<file path="config.mk">
export PLATFORM = ihp-sg13g2
export DESIGN_NAME = uart_core_param
export DESIGN_NICKNAME = d
export VERILOG_FILES = /design/src/rtl/uart_core_param.sv
export SDC_FILE = /design/constraint.sdc
export NUM_CORES = 1
export LEC_CHECK = 0
export ABC_AREA = 1
export ABC_CLOCK_PERIOD_IN_PS = 2080
export BUFFER_PORTS_ARGS = -buffer_cell sg13g2_buf_2
export CAP_MARGIN = 40
export CORE_MARGIN = 20
export CORE_UTILIZATION = 50
export DETAILED_ROUTE_END_ITERATION = 8
export HOLD_SLACK_MARGIN = 0.06
export PLACE_DENSITY = 0.64
export SYNTH_ARGS = -nofsm -noshare
export SYNTH_HDL_FRONTEND = slang
export SYNTH_SLANG_ARGS = --single-unit
export TNS_END_PERCENT = 1
</file>
<file path="constraint.sdc">
create_clock -name system_clk -period 2.08 [get_ports system_clk]
set_clock_uncertainty 0.05 [all_clocks]
set_input_delay 0.104 -clock system_clk [delete_from_list [all_inputs] [get_ports system_clk]]
set_output_delay 0.104 -clock system_clk [all_outputs]
set_load 0.02 [all_outputs]
</file>
<file path="src/rtl/uart_core_param.sv">
// uart_core_param: parametrised full-duplex UART with TX/RX FIFOs.
// Frame = start, DATA_BITS (LSB first), optional parity, STOP_BITS stops.
// RX FIFO is show-ahead; each entry carries {overrun, parity, framing} flags.
// Optional macro UART_LOOPBACK_EN adds a 'loopback' input that routes the
// internal tx into the receiver and parks the tx pin high.
module uart_core_param #(
   parameter int SYSTEM_CLOCK  = 99999001,
   parameter int UART_BAUDRATE = 115200,
   parameter int DATA_BITS     = 8,
   parameter int PARITY        = 0,
   parameter int STOP_BITS     = 1,
   parameter int OVERSAMPLE    = 16,
   parameter int FIFO_DEPTH    = 16
) (
   input  logic                        system_clk,
   input  logic                        reset,
   input  logic [DATA_BITS-1:0]        din,
   input  logic                        wr_en,
   output logic                        tx_full,
   output logic                        tx,
   output logic                        tx_busy,
   input  logic                        rx,
`ifdef UART_LOOPBACK_EN
   input  logic                        loopback,
`endif
   input  logic                        rd_en,
   output logic                        rx_valid,
   output logic [DATA_BITS-1:0]        dout,
   output logic [2:0]                  rx_error_bit,
   output logic [$clog2(FIFO_DEPTH):0] rx_fifo_level
);

   localparam int DIV_CALC = (SYSTEM_CLOCK + UART_BAUDRATE*OVERSAMPLE/2) / (UART_BAUDRATE*OVERSAMPLE);
   localparam int DIV      = (DIV_CALC < 1) ? 1 : DIV_CALC;
   localparam int DCW      = (DIV > 1) ? $clog2(DIV) : 1;
   localparam int OSW      = $clog2(OVERSAMPLE);
   localparam int AW       = $clog2(FIFO_DEPTH);
   localparam int BW       = 4;
   localparam int EW       = DATA_BITS + 3;

   typedef enum logic [2:0] {S_IDLE, S_START, S_DATA, S_PAR, S_STOP} state_e;

   // Parity bit that completes the frame for the configured mode.
   function automatic logic par_of(input logic [DATA_BITS-1:0] d);
      return (PARITY == 1) ? ~^d : ^d;
   endfunction

   // ---------------- baud tick ----------------
   logic [DCW-1:0] div_q;
   logic           tick;
   assign tick = (div_q == DCW'(DIV-1));

   // Free-running oversample divider.
   always_ff @(posedge system_clk) begin
      if (reset || tick) div_q <= '0;
      else               div_q <= div_q + DCW'(1);
   end

   // ---------------- TX FIFO ----------------
   logic [DATA_BITS-1:0] txf_mem_q [FIFO_DEPTH];
   logic [AW-1:0]        txf_wr_q, txf_rd_q;
   logic [AW:0]          txf_cnt_q;
   logic                 txf_empty, txf_push, tx_pop;
   logic [DATA_BITS-1:0] txf_head;

   assign txf_empty = (txf_cnt_q == '0);
   assign tx_full   = (txf_cnt_q == (AW+1)'(FIFO_DEPTH));
   // A pop in the same cycle frees a slot, so a write on full is still taken.
   assign txf_push  = wr_en && (!tx_full || tx_pop);
   assign txf_head  = txf_mem_q[txf_rd_q];

   // TX FIFO storage.
   always_ff @(posedge system_clk) begin
      if (!reset && txf_push) txf_mem_q[txf_wr_q] <= din;
   end

   // TX FIFO pointers and occupancy.
   always_ff @(posedge system_clk) begin
      if (reset) begin
         txf_wr_q  <= '0;
         txf_rd_q  <= '0;
         txf_cnt_q <= '0;
      end else begin
         if (txf_push) txf_wr_q <= txf_wr_q + AW'(1);
         if (tx_pop)   txf_rd_q <= txf_rd_q + AW'(1);
         txf_cnt_q <= txf_cnt_q + (AW+1)'(txf_push) - (AW+1)'(tx_pop);
      end
   end

   // ---------------- TX FSM ----------------
   state_e               tx_st_q, tx_st_d;
   logic [OSW-1:0]       tx_os_q, tx_os_d;
   logic [BW-1:0]        tx_bit_q, tx_bit_d;
   logic [DATA_BITS-1:0] tx_sh_q, tx_sh_d;
   logic                 tx_par_q, tx_par_d;
   logic                 tx_bit_end, tx_int;

   assign tx_bit_end = tick && (tx_os_q == OSW'(OVERSAMPLE-1));

   // TX state register.
   always_ff @(posedge system_clk) begin
      if (reset) begin
         tx_st_q  <= S_IDLE;
         tx_os_q  <= '0;
         tx_bit_q <= '0;
         tx_sh_q  <= '0;
         tx_par_q <= 1'b0;
      end else begin
         tx_st_q  <= tx_st_d;
         tx_os_q  <= tx_os_d;
         tx_bit_q <= tx_bit_d;
         tx_sh_q  <= tx_sh_d;
         tx_par_q <= tx_par_d;
      end
   end

   // TX next state; a pop at the end of STOP chains frames with no idle gap.
   always_comb begin
      tx_st_d  = tx_st_q;
      tx_os_d  = tx_os_q;
      tx_bit_d = tx_bit_q;
      tx_sh_d  = tx_sh_q;
      tx_par_d = tx_par_q;
      tx_pop   = 1'b0;
      if (tx_st_q != S_IDLE && tick) tx_os_d = tx_os_q + OSW'(1);
      case (tx_st_q)
         S_IDLE: if (tick && !txf_empty) begin
            tx_pop  = 1'b1;
            tx_st_d = S_START;
            tx_os_d = '0;
         end
         S_START: if (tx_bit_end) begin
            tx_st_d  = S_DATA;
            tx_bit_d = '0;
         end
         S_DATA: if (tx_bit_end) begin
            tx_sh_d = tx_sh_q >> 1;
            if (tx_bit_q == BW'(DATA_BITS-1)) begin
               tx_bit_d = '0;
               tx_st_d  = (PARITY != 0) ? S_PAR : S_STOP;
            end else begin
               tx_bit_d = tx_bit_q + BW'(1);
            end
         end
         S_PAR: if (tx_bit_end) begin
            tx_st_d  = S_STOP;
            tx_bit_d = '0;
         end
         S_STOP: if (tx_bit_end) begin
            if (tx_bit_q == BW'(STOP_BITS-1)) begin
               if (!txf_empty) begin
                  tx_pop  = 1'b1;
                  tx_st_d = S_START;
               end else begin
                  tx_st_d = S_IDLE;
               end
            end else begin
               tx_bit_d = tx_bit_q + BW'(1);
            end
         end
         default: tx_st_d = S_IDLE;
      endcase
      if (tx_pop) begin
         tx_sh_d  = txf_head;
         tx_par_d = par_of(txf_head);
      end
   end

   // Serial line level for the current TX state.
   always_comb begin
      case (tx_st_q)
         S_START: tx_int = 1'b0;
         S_DATA:  tx_int = tx_sh_q[0];
         S_PAR:   tx_int = tx_par_q;
         default: tx_int = 1'b1;
      endcase
   end

   assign tx_busy = !txf_empty || (tx_st_q != S_IDLE);

   logic rx_src;
`ifdef UART_LOOPBACK_EN
   assign tx     = loopback ? 1'b1 : tx_int;
   assign rx_src = loopback ? tx_int : rx;
`else
   assign tx     = tx_int;
   assign rx_src = rx;
`endif

   // ---------------- RX front end ----------------
   logic rx_s1_q, rx_s2_q, rx_s3_q, rx_fall;
   assign rx_fall = rx_s3_q && !rx_s2_q;

   // Two-flop synchroniser plus one delay stage for edge detection.
   always_ff @(posedge system_clk) begin
      if (reset) begin
         rx_s1_q <= 1'b1;
         rx_s2_q <= 1'b1;
         rx_s3_q <= 1'b1;
      end else begin
         rx_s1_q <= rx_src;
         rx_s2_q <= rx_s1_q;
         rx_s3_q <= rx_s2_q;
      end
   end

   // ---------------- RX FSM ----------------
   state_e               rx_st_q, rx_st_d;
   logic [OSW-1:0]       rx_os_q, rx_os_d;
   logic [BW-1:0]        rx_bit_q, rx_bit_d;
   logic [DATA_BITS-1:0] rx_sh_q, rx_sh_d;
   logic                 rx_perr_q, rx_perr_d;
   logic                 rx_push, rx_half_end, rx_bit_end;
   logic [EW-1:0]        rx_word;

   assign rx_half_end = tick && (rx_os_q == OSW'(OVERSAMPLE/2-1));
   assign rx_bit_end  = tick && (rx_os_q == OSW'(OVERSAMPLE-1));
   // Overrun starts clear; framing is the inverted first stop sample.
   assign rx_word     = {1'b0, rx_perr_q, ~rx_s2_q, rx_sh_q};

   // RX state register.
   always_ff @(posedge system_clk) begin
      if (reset) begin
         rx_st_q   <= S_IDLE;
         rx_os_q   <= '0;
         rx_bit_q  <= '0;
         rx_sh_q   <= '0;
         rx_perr_q <= 1'b0;
      end else begin
         rx_st_q   <= rx_st_d;
         rx_os_q   <= rx_os_d;
         rx_bit_q  <= rx_bit_d;
         rx_sh_q   <= rx_sh_d;
         rx_perr_q <= rx_perr_d;
      end
   end

   // RX next state: centre-sample each bit once, push at the first stop bit.
   always_comb begin
      rx_st_d   = rx_st_q;
      rx_os_d   = rx_os_q;
      rx_bit_d  = rx_bit_q;
      rx_sh_d   = rx_sh_q;
      rx_perr_d = rx_perr_q;
      rx_push   = 1'b0;
      if (rx_st_q != S_IDLE && tick) rx_os_d = rx_os_q + OSW'(1);
      case (rx_st_q)
         S_IDLE: if (rx_fall) begin
            rx_st_d = S_START;
            rx_os_d = '0;
         end
         S_START: if (rx_half_end) begin
            if (rx_s2_q) begin
               rx_st_d = S_IDLE;
            end else begin
               rx_st_d   = S_DATA;
               rx_os_d   = '0;
               rx_bit_d  = '0;
               rx_perr_d = 1'b0;
            end
         end
         S_DATA: if (rx_bit_end) begin
            rx_sh_d = {rx_s2_q, rx_sh_q[DATA_BITS-1:1]};
            if (rx_bit_q == BW'(DATA_BITS-1)) begin
               rx_bit_d = '0;
               rx_st_d  = (PARITY != 0) ? S_PAR : S_STOP;
            end else begin
               rx_bit_d = rx_bit_q + BW'(1);
            end
         end
         S_PAR: if (rx_bit_end) begin
            rx_perr_d = rx_s2_q ^ par_of(rx_sh_q);
            rx_st_d   = S_STOP;
         end
         S_STOP: if (rx_bit_end) begin
            rx_push = 1'b1;
            rx_st_d = S_IDLE;
         end
         default: rx_st_d = S_IDLE;
      endcase
   end

   // ---------------- RX FIFO ----------------
   logic [EW-1:0] rxf_mem_q [FIFO_DEPTH];
   logic [AW-1:0] rxf_wr_q, rxf_rd_q;
   logic [AW:0]   rxf_cnt_q;
   logic          rxf_empty, rxf_full, rxf_pop, rxf_push, rxf_ovr;
   logic [EW-1:0] rxf_head;

   assign rxf_empty = (rxf_cnt_q == '0);
   assign rxf_full  = (rxf_cnt_q == (AW+1)'(FIFO_DEPTH));
   assign rxf_pop   = rd_en && !rxf_empty;
   assign rxf_push  = rx_push && (!rxf_full || rxf_pop);
   assign rxf_ovr   = rx_push && rxf_full && !rxf_pop;
   assign rxf_head  = rxf_mem_q[rxf_rd_q];

   // RX FIFO storage; a dropped word marks overrun on the newest entry.
   always_ff @(posedge system_clk) begin
      if (!reset) begin
         if (rxf_push)     rxf_mem_q[rxf_wr_q] <= rx_word;
         else if (rxf_ovr) rxf_mem_q[rxf_wr_q - AW'(1)][EW-1] <= 1'b1;
      end
   end

   // RX FIFO pointers and occupancy.
   always_ff @(posedge system_clk) begin
      if (reset) begin
         rxf_wr_q  <= '0;
         rxf_rd_q  <= '0;
         rxf_cnt_q <= '0;
      end else begin
         if (rxf_push) rxf_wr_q <= rxf_wr_q + AW'(1);
         if (rxf_pop)  rxf_rd_q <= rxf_rd_q + AW'(1);
         rxf_cnt_q <= rxf_cnt_q + (AW+1)'(rxf_push) - (AW+1)'(rxf_pop);
      end
   end

   assign rx_valid      = !rxf_empty;
   assign rx_fifo_level = rxf_cnt_q;
   assign dout          = rxf_empty ? '0 : rxf_head[DATA_BITS-1:0];
   assign rx_error_bit  = rxf_empty ? '0 : rxf_head[EW-1:DATA_BITS];

endmodule

</file>
==> results.sh, run 1 <==
export IMPL_status="complete, no violations"
export IMPL_criticalPathCategory="register to primary output"
export IMPL_worst_ep_required_time_ns=1.93
export IMPL_antenna_left=0
export IMPL_wl_per_cell_um=24.4
export IMPL_busiest_layer="Metal2"
export IMPL_portBuffers=32
export IMPL_max_freq_mhz=507
export IMPL_die_area_sq_mm=0.0985
export IMPL_synthFlopType="dfrbpq_1"
export IMPL_maxCapViolCount=0
export IMPL_root_buffer="buf_8"
export IMPL_ys_top_cells_by_area="dfrbpq_1 51%, o21ai_1 8.7%, nand2_1 8.7%"
export IMPL_cts_tree="done"
export IMPL_worst_setup_path_end_kind="primary output"
export IMPL_die_w_um=314
export IMPL_fin_nets=3042
export IMPL_clock_path_buffers=3
export IMPL_ios=33
export IMPL_path_clk_slew_ns=0.03
export IMPL_use_metal2_pct=21.5
export IMPL_synth_cells=2465
export IMPL_pre_cts_slack_ns=0.0377
export IMPL_drtIter0Drc=756
export IMPL_ys_seq_area_share_pct=50.6
export IMPL_finalCritPeriodShare_pct=94.7
export IMPL_yosysWarnings=1
export IMPL_worstMarginPinSlew_ns=0.358
export IMPL_die_h_um=314
export IMPL_grt_setup_unrepaired="yes"
export IMPL_powerDensity_mw_per_mm2=438
export IMPL_finalSetupViolCount=0
export IMPL_gr_total_overflow=0
export IMPL_core_rowCount=71
export IMPL_hp_class="input port to register"
export IMPL_fillers=4042
export IMPL_syn_area_sq_mm=0.0375
export IMPL_netlist_area_leader_share_pct=50.6
export IMPL_crit_fanout=7
export IMPL_fin_crit_ns=1.97
export IMPL_drcViolationCount=0
export IMPL_drv_fanout=0
export IMPL_yosysUniqueCellTypes=34
export IMPL_peakVddDrop_mv=13.8
export IMPL_cp_arrival_ns=1.82
export IMPL_synth_seq_cells=387
export IMPL_start_kind="register"
export IMPL_max_slew_margin_pct=85.7
export IMPL_finalWirelength_um=74000
export IMPL_finalHoldViolCount=0
export IMPL_grtUsagemetal4_pct=0.221
export IMPL_routed_via_density=5.61
export IMPL_avgSynthCellArea_sq_um=15.2
export IMPL_diodes=0
export IMPL_power_mw=19.0
export IMPL_power_leakage_nw=2070
export IMPL_core_area_sq_mm=0.0734
export IMPL_areaGrowthSynthToFinish_pct=15.8
export IMPL_cts_sinks=387
export IMPL_synth_top_area_cell="dfrbpq_1"
export IMPL_cts_buffers=58
export IMPL_num_vias=17000
export IMPL_globalplace_congestion=0.479
export IMPL_grt_pass1_wl_um=115000
export IMPL_grtUsagemetal3_pct=17.8
export IMPL_clk_latency_ns=0.35
export IMPL_initial_core_util_pct=51.1
export IMPL_grt_max_degree=9
export IMPL_tap_cells=0
export IMPL_ctsHtreeMaxLevel=3
export IMPL_dp_hpwl_um=57700
export IMPL_grt_pass1_vias=17500
export IMPL_dr_pass1_iters=5
export IMPL_track_usage_pct=9.79
export IMPL_setup_slack_ns=0.109
export IMPL_antenna_found_initial=0
export IMPL_slew_viol_final=0
export IMPL_drive_gt1_share_pct=10.4
-- layout make-up --
| cell class | instances | area [sq um] | area share [%] |
|---|---|---|---|
| inverters | 217 | 1220 | 2.81 |
| multi-input cells | 1646 | 14800 | 34.0 |
| repair buffers | 332 | 2880 | 6.63 |
| tie cells | 387 | 2810 | 6.47 |
| flip-flops and latches | 387 | 19000 | 43.7 |
| clock buffers | 66 | 2800 | 6.44 |
-- Yosys cell counts, types with 2 or more instances --
library cell	n
buf_4	45
a221oi_1	10
a21o_1	23
nand2b_1	43
nand2_1	451
nor4_1	2
xor2_1	6
xnor2_1	18
nor2b_1	24
nand2_2	98
nor3_1	32
inv_4	5
nor2_2	13
a21oi_1	171
inv_1	206
nand4_1	85
and2_1	13
nand3b_1	33
nor3_2	11
o21ai_1	361
nand3_1	117
inv_2	6
nor2b_2	2
buf_1	96
buf_2	37
buf_16	2
dfrbpq_1	387
buf_8	34
nor2_1	129
-- report_power, final --
| group | switching, mW | total, mW | internal (mW) |
|---|---|---|---|
| clock network | 2.23 | 6.49 | 4.27 |
| registers | 0.150 | 10.7 | 10.5 |
| logic | 1.20 | 1.86 | 0.663 |
| total | 3.58 | 19.0 | 15.4 |
-- cells in the final DEF (no fill, tap or decap), types with 85 or more instances in the layout --
master,count
a21oi_1,171
buf_1,222
dfrbpq_1,377
inv_1,205
nand2_1,449
nand2_2,100
nand3_1,117
nand4_1,85
nor2_1,128
o21ai_1,361
tiehi,387
-- layer usage --
metal / wire length, um / part of all wire, % / vias to the layer above
Metal5: 11 / 0.015 / -
Metal4: 1670 / 2.3 / 4
Metal3: 36600 / 49 / 261
Metal2: 35700 / 48 / 7633
Metal1: - / - / 9124
-- final timing paths --
path	from	to	slack, ns	cells after the start
hold reg to reg	rx_s1_q$_SDFF_PP1_	rx_s2_q$_SDFF_PP1_	0.21	1
setup / recovery	register	rx_error_bit[0]	0.11	9
hold / removal	din[1]	txf_mem_q[0][1]$_DFFE_PP_	0.15	4
setup reg to reg	div_q[3]$_SDFF_PP0_	rxf_mem_q[1][7]$_DFFE_PP_	0.13	12
-- metrics by stage --
stage	TNS [ns]	util [%]	cell area [sq um]	hold WS (ns)	cells
after floorplan	0	-	40300	0.151	2851
after global placement	0	54.8	40300	0.208	2950
after detailed placement	0	54.8	40300	0.209	2950
after CTS	0	58.9	43300	0.137	3027
after global routing	-0.372	59.2	43400	0.141	3035
final	0	59.2	43400	0.151	3035
-- state kept, by name, indices dropped and copies added (netlist names), named ones only --
register       cells
tx_st_q            3
rx_st_q            3
div_q              6
tx_par_q           1
rxf_mem_q        176
rx_bit_q           4
rxf_rd_q           4
rx_sh_q            8
rx_s2_q            1
rx_s1_q            1
tx_sh_q            8
txf_mem_q        128
txf_wr_q           4
rxf_wr_q           4
rx_perr_q          1
rx_s3_q            1
rx_os_q            4
tx_os_q            4
tx_bit_q           4
txf_cnt_q          5
rx_fifo_level      5
txf_rd_q           4
-- kinds of logic after synthesis --
| family | Yosys count | share of synthesized area (%) |
|---|---|---|
| other | 1 | 0.0194 |
| AND/OR/NAND/NOR | 1055 | 24.3 |
| buffers and inverters | 431 | 10.1 |
| AO/OA/AOI/OAI | 567 | 14.1 |
| XOR/XNOR | 24 | 0.929 |
| flip-flops | 387 | 50.6 |
-- critical path, cell delays in order (launching register included) --
cell and delay (ns):
dfrbpq_1 0.26, buf_2 0.17, buf_2 0.16, buf_2 0.14
a21oi_1 0.05, o21ai_1 0.07, nand3_1 0.14, and2_1 0.11
a221oi_1 0.21, buf_2 0.17
-- repair_timing --
action | in CTS | in global routing
resized for setup | 2 | 31
hold buffers | 11 | 0
hold endpoints to repair | 30 | 0
setup buffers | 0 | 8
pin swaps | 0 | 8
setup endpoints to repair | 5 | 176
No activity file was read; power rests on OpenSTA's default activity.
==> inputs of run 2 (changes only) <==
--- a/config.mk
+++ b/config.mk
@@ -14,6 +14,7 @@
 export DETAILED_ROUTE_END_ITERATION = 8
 export HOLD_SLACK_MARGIN = 0.06
 export PLACE_DENSITY = 0.64
+export RECOVER_POWER = 100
 export SYNTH_ARGS = -nofsm -noshare
 export SYNTH_HDL_FRONTEND = slang
 export SYNTH_SLANG_ARGS = --single-unit
==> run 2 against run 1 <==
Net effect: register-to-register slack is essentially flat; non-clock buffer count is the same; worst setup slack gained 0.015 ns; clock power is essentially flat; hold slack gained 0.010 ns; clock-buffer cell count is the same; critical path depth grew 7; sequential cell count is the same; wire length is essentially flat; first-iteration DRC count shrank 5.0%; via count is essentially flat.
==> results.sh, run 2 (synthesis gave the netlist of run 1 again) <==
export IMPL_criticalPathCategory="register to register"
export IMPL_initial_core_util_pct=51.1
export IMPL_min_path_cells=4
export IMPL_setup_slack_ns=0.124
export IMPL_clock_path_buffers=3
export IMPL_cp_arrival_ns=2.12
export IMPL_largest_reg_flops=176
export IMPL_fin_nets=3042
export IMPL_crit_family="simple AND/OR/NAND/NOR gates"
export IMPL_dp_cells=2950
export IMPL_design_area_sq_mm=0.0434
export IMPL_core_area_sq_mm=0.0734
export IMPL_antenna_left=0
export IMPL_status="complete, no violations"
export IMPL_die_w_um=314
export IMPL_crit_fanout=8
export IMPL_track_usage_pct=9.79
export IMPL_num_vias=17000
export IMPL_finalHoldViolCount=0
export IMPL_grt_pass1_wl_um=115000
export IMPL_finalCritPeriodShare_pct=94.0
export IMPL_worst_setup_path_end_kind="register"
export IMPL_max_freq_mhz=511
export IMPL_cts_sinks=387
export IMPL_critPathMostFrequentCell="nand2_2"
export IMPL_wl_per_cell_um=24.4
export IMPL_start_kind="register"
export IMPL_crit_buf_inv=5
export IMPL_drv_fanout=0
export IMPL_finalWirelength_um=73900
export IMPL_worst_ep_required_time_ns=2.24
export IMPL_cts_buffers=58
export IMPL_grt_pass1_vias=17500
export IMPL_drcViolationCount=0
export IMPL_peakVddDrop_mv=13.8
export IMPL_root_buffer="buf_8"
export IMPL_cp_num_cells=16
export IMPL_cts_tree="done"
export IMPL_place_area_sq_mm=0.0403
export IMPL_dp_hpwl_um=57700
export IMPL_finalSetupViolCount=0
export IMPL_globalplace_congestion=0.479
export IMPL_die_area_sq_mm=0.0985
export IMPL_largest_registers="rxf_mem_q (176), txf_mem_q (128)"
export IMPL_areaGrowthSynthToFinish_pct=15.7
export IMPL_utilization_pct=59.1
export IMPL_layout_commonest_cell="nand2_1"
export IMPL_worstMarginPinSlew_ns=0.453
export IMPL_max_slew_margin_pct=81.9
export IMPL_final_cell_mix="450 x nand2_1, 387 x tiehi, 377 x dfrbpq_1, 361 x o21ai_1, 229 x buf_1"
export IMPL_cp_cell_sequence="inv_4 > nand2_2 > nor2_2 > nand2b_2 > nor3_2 > nand2_2 > inv_4 > nand2_2 > nand2_2 > nand2_2 > nor3_2 > nand3_1 > buf_4 > buf_8 > buf_1 > o21ai_1"
export IMPL_slew_viol_final=0
export IMPL_clk_latency_ns=0.35
export IMPL_dr_pass1_iters=5
export IMPL_fin_crit_ns=1.96
export IMPL_hp_class="input port to register"
export IMPL_gr_total_overflow=0
export IMPL_critPathMaxStageDelay_ns=0.21
export IMPL_power_mw=19.0
export IMPL_r2r_cells=16
export IMPL_ctsHtreeMaxLevel=3
export IMPL_antenna_found_initial=0
export IMPL_drtIter0Drc=718
export IMPL_powerDensity_mw_per_mm2=438
export IMPL_die_h_um=314
export IMPL_crit_path_top_delay_cell="nor3_2"
export IMPL_routed_via_density=5.61
export IMPL_grt_max_degree=9
export IMPL_ios=33
export IMPL_diodes=0
export IMPL_path_clk_slew_ns=0.03
export IMPL_pre_cts_slack_ns=0.0377
export IMPL_portBuffers=32
export IMPL_layout_cells_non_filler=3035
export IMPL_grt_setup_unrepaired="yes"
export IMPL_core_rowCount=71
export IMPL_top_register="rxf_mem_q"
export IMPL_power_leakage_nw=2070
export IMPL_drive_gt1_share_pct=9.95
export IMPL_maxCapViolCount=0
export IMPL_tap_cells=0
run 2: cell count changes in the layout (fill, tap and decap cells not counted):
cell,change
buf_1,+7
buf_2,-7
nor2_1,+5
nor2_2,-5
inv_1,+2
inv_2,-2
nand2_1,+1
nand2_2,-1
run 2: what timing repair did:
action / CTS / global route
pin swaps: 0 / 8
setup buffers: 0 / 8
gates resized for setup: 2 / 31
hold endpoints to repair: 30 / 0
hold buffers: 11 / 0
setup endpoints to repair: 5 / 176
run 2: report_power, final:
group          switching, mW  internal [mW]
clock network           2.22           4.27
registers              0.149           10.5
logic                   1.20          0.649
total                   3.57           15.4
run 2: area by class of cell:
class	count	area, sq um
clock buffers	66	2800
multi-input cells	1646	14700
repair buffers	332	2860
flip-flops and latches	387	19000
fillers	4049	30000
inverters	217	1220
tie cells	387	2810
run 2: worst reg2reg max path, stage delays in order, from the launching register on:
cell and delay (ns):
dfrbpq_1 0.20, inv_4 0.03, nand2_2 0.06, nor2_2 0.06
nand2b_2 0.08, nor3_2 0.16, nand2_2 0.10, inv_4 0.04
nand2_2 0.09, nand2_2 0.06, nand2_2 0.12, nor3_2 0.21
nand3_1 0.13, buf_4 0.12, buf_8 0.09, buf_1 0.12
o21ai_1 0.10
run 2: final timing paths:
path	from	end	slack, ns
worst max-delay path	div_q[3]$_SDFF_PP0_	rxf_mem_q[8][7]$_DFFE_PP_	0.12
worst max register to register	div_q[3]$_SDFF_PP0_	rxf_mem_q[8][7]$_DFFE_PP_	0.12
worst min-delay path	din[1]	txf_mem_q[0][1]$_DFFE_PP_	0.16
worst min register to register	rx_s1_q$_SDFF_PP1_	rx_s2_q$_SDFF_PP1_	0.21
run 2: through the flow:
stage	setup TNS [ns]	hold slack, ns
5_1_grt	-0.378	0.141
3_3_place_gp	0	0.208
3_5_place_dp	0	0.209
4_1_cts	0	0.137
2_1_floorplan	0	0.151
6_report	0	0.161
run 2: layer usage:
metal / share of wire (%) / wire, um / global-route usage, %
Metal4: 2.5 / 1860 / 0.221
Metal5: 0.020 / 15 / 0
Metal3: 49 / 36500 / 17.8
Metal2: 48 / 35500 / 21.5
==> inputs of run 3 (changes only) <==
--- a/config.mk
+++ b/config.mk
@@ -5,7 +5,6 @@
 export SDC_FILE = /design/constraint.sdc
 export NUM_CORES = 1
 export LEC_CHECK = 0
-export ABC_AREA = 1
 export ABC_CLOCK_PERIOD_IN_PS = 2080
 export BUFFER_PORTS_ARGS = -buffer_cell sg13g2_buf_2
 export CAP_MARGIN = 40
==> run 3 against run 2 <==
Net effect: sequential cell count stayed put; via count shrank 31%; cell area decreased by 7.7%; wire length fell by 23%; sequential power barely moved; cell count shrank 34%; worst setup slack improved by 0.0035 ns; power fell by 1.7%; synthesized cell count decreased by 38%; non-clock buffer count shrank 127; die area decreased by 7.0%; sequential share of layout area increased by 3.6 points.
==> results.sh, run 3 <==
export IMPL_status="complete, no violations"
export IMPL_crit_fanout=8
export IMPL_drcViolationCount=0
export IMPL_intPower_mw=15.5
export IMPL_gr_total_overflow=0
export IMPL_layout_cells_non_filler=1992
export IMPL_largest_registers="rxf_mem_q (176), txf_mem_q (128)"
export IMPL_postCtsSetupBuffers=0
export IMPL_multi_input_area_sq_mm=0.0137
export IMPL_clk_latency_ns=0.35
export IMPL_ys_seq_area_share_pct=55.0
export IMPL_core_area_sq_mm=0.0674
export IMPL_finalCritPeriodShare_pct=93.9
export IMPL_synthMuxAreaShare_pct=24.8
export IMPL_ys_top_cells_by_area="dfrbpq_1 55%, mux2_1 16%, mux4_1 8.9%"
export IMPL_tap_cells=0
export IMPL_synth_comb_area_leader="multiplexers"
export IMPL_seqPwrFrac_pct=57.0
export IMPL_slew_viol_final=0
export IMPL_cp_arrival_ns=2.12
export IMPL_die_w_um=303
export IMPL_areaGrowthSynthToFinish_pct=16.1
export IMPL_layout_commonest_cell="tiehi"
export IMPL_design_area_sq_mm=0.0401
export IMPL_place_area_sq_mm=0.0372
export IMPL_yosysUniqueCellTypes=36
export IMPL_power_mw=18.7
export IMPL_grt_max_degree=9
export IMPL_synth_top_cells_by_count="387 x dfrbpq_1, 301 x mux2_1, 119 x nor2_1"
export IMPL_synth_seq_cells=387
export IMPL_hp_class="input port to register"
export IMPL_clock_path_buffers=3
export IMPL_cts_tree="done"
export IMPL_synthFlopType="dfrbpq_1"
export IMPL_die_area_sq_mm=0.0916
export IMPL_fin_crit_ns=1.95
export IMPL_seq_area_sq_mm=0.0190
export IMPL_wl_per_cell_um=28.6
export IMPL_final_cell_mix="387 x tiehi, 386 x dfrbpq_1, 301 x mux2_1, 153 x buf_1, 119 x nor2_1"
export IMPL_cts_sinks=387
export IMPL_grt_pass1_wl_um=88700
export IMPL_grt_pass1_vias=12600
export IMPL_synth_cells=1516
export IMPL_largest_reg_flops=176
export IMPL_combPwrFrac_pct=8.4
export IMPL_drive_gt1_share_pct=6.17
export IMPL_portBuffers=32
export IMPL_p_sw_share_pct=16.8
export IMPL_setup_tns_ns=0
export IMPL_antenna_found_initial=0
export IMPL_start_kind="register"
export IMPL_setup_slack_ns=0.127
export IMPL_finalSetupViolCount=0
export IMPL_track_usage_pct=8.11
export IMPL_avgSynthCellArea_sq_um=22.8
export IMPL_peakVddDrop_mv=5.14
export IMPL_dp_cells=1915
export IMPL_path_clk_slew_ns=0.03
export IMPL_fin_nets=1999
export IMPL_power_frac_clock_pct=34.6
export IMPL_drtIter0Drc=464
export IMPL_synthSimpleGateAreaFrac_pct=9.15
export IMPL_utilization_pct=59.5
export IMPL_worst_setup_path_end_kind="register"
export IMPL_yosysWarnings=1
export IMPL_power_leakage_nw=1950
export IMPL_synth_xor_xnor_area_share_pct=2.23
export IMPL_ios=33
export IMPL_grt_setup_unrepaired="no"
export IMPL_synth_compound_area_share_pct=3.54
export IMPL_antenna_left=0
export IMPL_syn_area_sq_mm=0.0345
export IMPL_num_vias=11700
export IMPL_netlist_area_leader_share_pct=55.0
export IMPL_pre_cts_slack_ns=0.173
export IMPL_worst_ep_required_time_ns=2.25
export IMPL_ctsHtreeMaxLevel=3
export IMPL_fillers=3303
export IMPL_drv_fanout=0
export IMPL_routed_via_density=5.86
export IMPL_max_freq_mhz=512
export IMPL_initial_core_util_pct=51.2
export IMPL_worstMarginPinSlew_ns=0.491
export IMPL_dr_pass1_iters=4
export IMPL_top_register="rxf_mem_q"
export IMPL_post_synth_top_count_cell="dfrbpq_1"
export IMPL_cts_buffers=58
export IMPL_criticalPathCategory="register to register"
export IMPL_powerDensity_mw_per_mm2=466
export IMPL_dp_hpwl_um=43400
export IMPL_max_slew_margin_pct=80.4
export IMPL_synth_top_area_cell="dfrbpq_1"
export IMPL_globalplace_congestion=0.486
export IMPL_die_h_um=303
export IMPL_core_rowCount=68
export IMPL_maxCapViolCount=0
export IMPL_finalHoldViolCount=0
export IMPL_finalWirelength_um=56900
export IMPL_diodes=0
export IMPL_holdWs_ns=0.148
export IMPL_root_buffer="buf_8"
export IMPL_p_switching_mw=3.13
run 3: cell types whose count changed after synthesis, moves of 23 or more:
cell	before	now
buf_4	45	22
nand2b_1	43	13
mux2_1	0	301
mux4_1	0	81
a21oi_1	171	55
nand3_1	117	49
nand2_1	451	59
nand3b_1	33	3
nand4_1	85	14
nand2_2	98	8
inv_1	206	25
o21ai_1	361	43
buf_8	34	10
run 3: routing by layer:
layer   wire length [um]  vias to the layer above  global-route usage, %
Metal5                 0                        -                      0
Metal4               840                        0                  0.116
Metal3             23400                      119                   12.4
Metal2             32600                     5280                   20.8
Metal1                 -                     6282                      -
run 3: worst max-delay path, cell delays in order (launching register included):
cell	delay (ns)
dfrbpq_1	0.20
nand2b_2	0.16
nor4_2	0.30
nand4_1	0.31
buf_1	0.20
nor3_1	0.18
buf_1	0.24
mux2_1	0.20
run 3: power groups by stage:
| stage | combinational, mW | clock, mW | sequential (mW) |
|---|---|---|---|
| CTS | 1.59 | 6.54 | 10.7 |
| detailed placement | 1.57 | 0 | 10.7 |
| finish | 1.56 | 6.47 | 10.7 |
| global route | 1.70 | 6.79 | 10.7 |
| global placement | 1.55 | 0 | 10.7 |
| floorplan | 1.25 | 0 | 10.7 |
run 3: what timing repair did:
item                                    4_1_cts  5_1_grt
endpoints found under the setup margin        0       11
hold buffers                                 11        0
resized for setup                             0        2
endpoints found under the hold margin        27        0
run 3: final timing paths:
check / end / depth (start not counted) / start / slack [ns]
max reg2reg: rxf_mem_q[6][6]$_DFFE_PP_ / 7 / div_q[1]$_SDFF_PP0_ / 0.13
max: rxf_mem_q[6][6]$_DFFE_PP_ / 7 / div_q[1]$_SDFF_PP0_ / 0.13
min reg2reg: rx_bit_q[3]$_SDFFE_PP0P_ / 2 / rx_bit_q[3]$_SDFFE_PP0P_ / 0.22
min: rxf_rd_q[0]$_SDFFE_PP0P_ / 5 / rd_en / 0.15
run 3: cells by family after synthesis:
logic type | Yosys count
flip-flops | 387
multiplexers | 382
AND/OR/NAND/NOR | 361
buffers and inverters | 206
AO/OA/AOI/OAI | 126
XOR/XNOR | 53
other | 1
run 3: cell type report:
| class | count | share of cell area [%] |
|---|---|---|
| Sequential cell | 387 | 47.3 |
| Multi-Input combinational cell | 922 | 34.1 |
| Timing Repair Buffer | 205 | 4.21 |
| Inverter | 25 | 0.340 |
| Tie cell | 387 | 7.01 |
| Clock buffer | 66 | 6.98 |
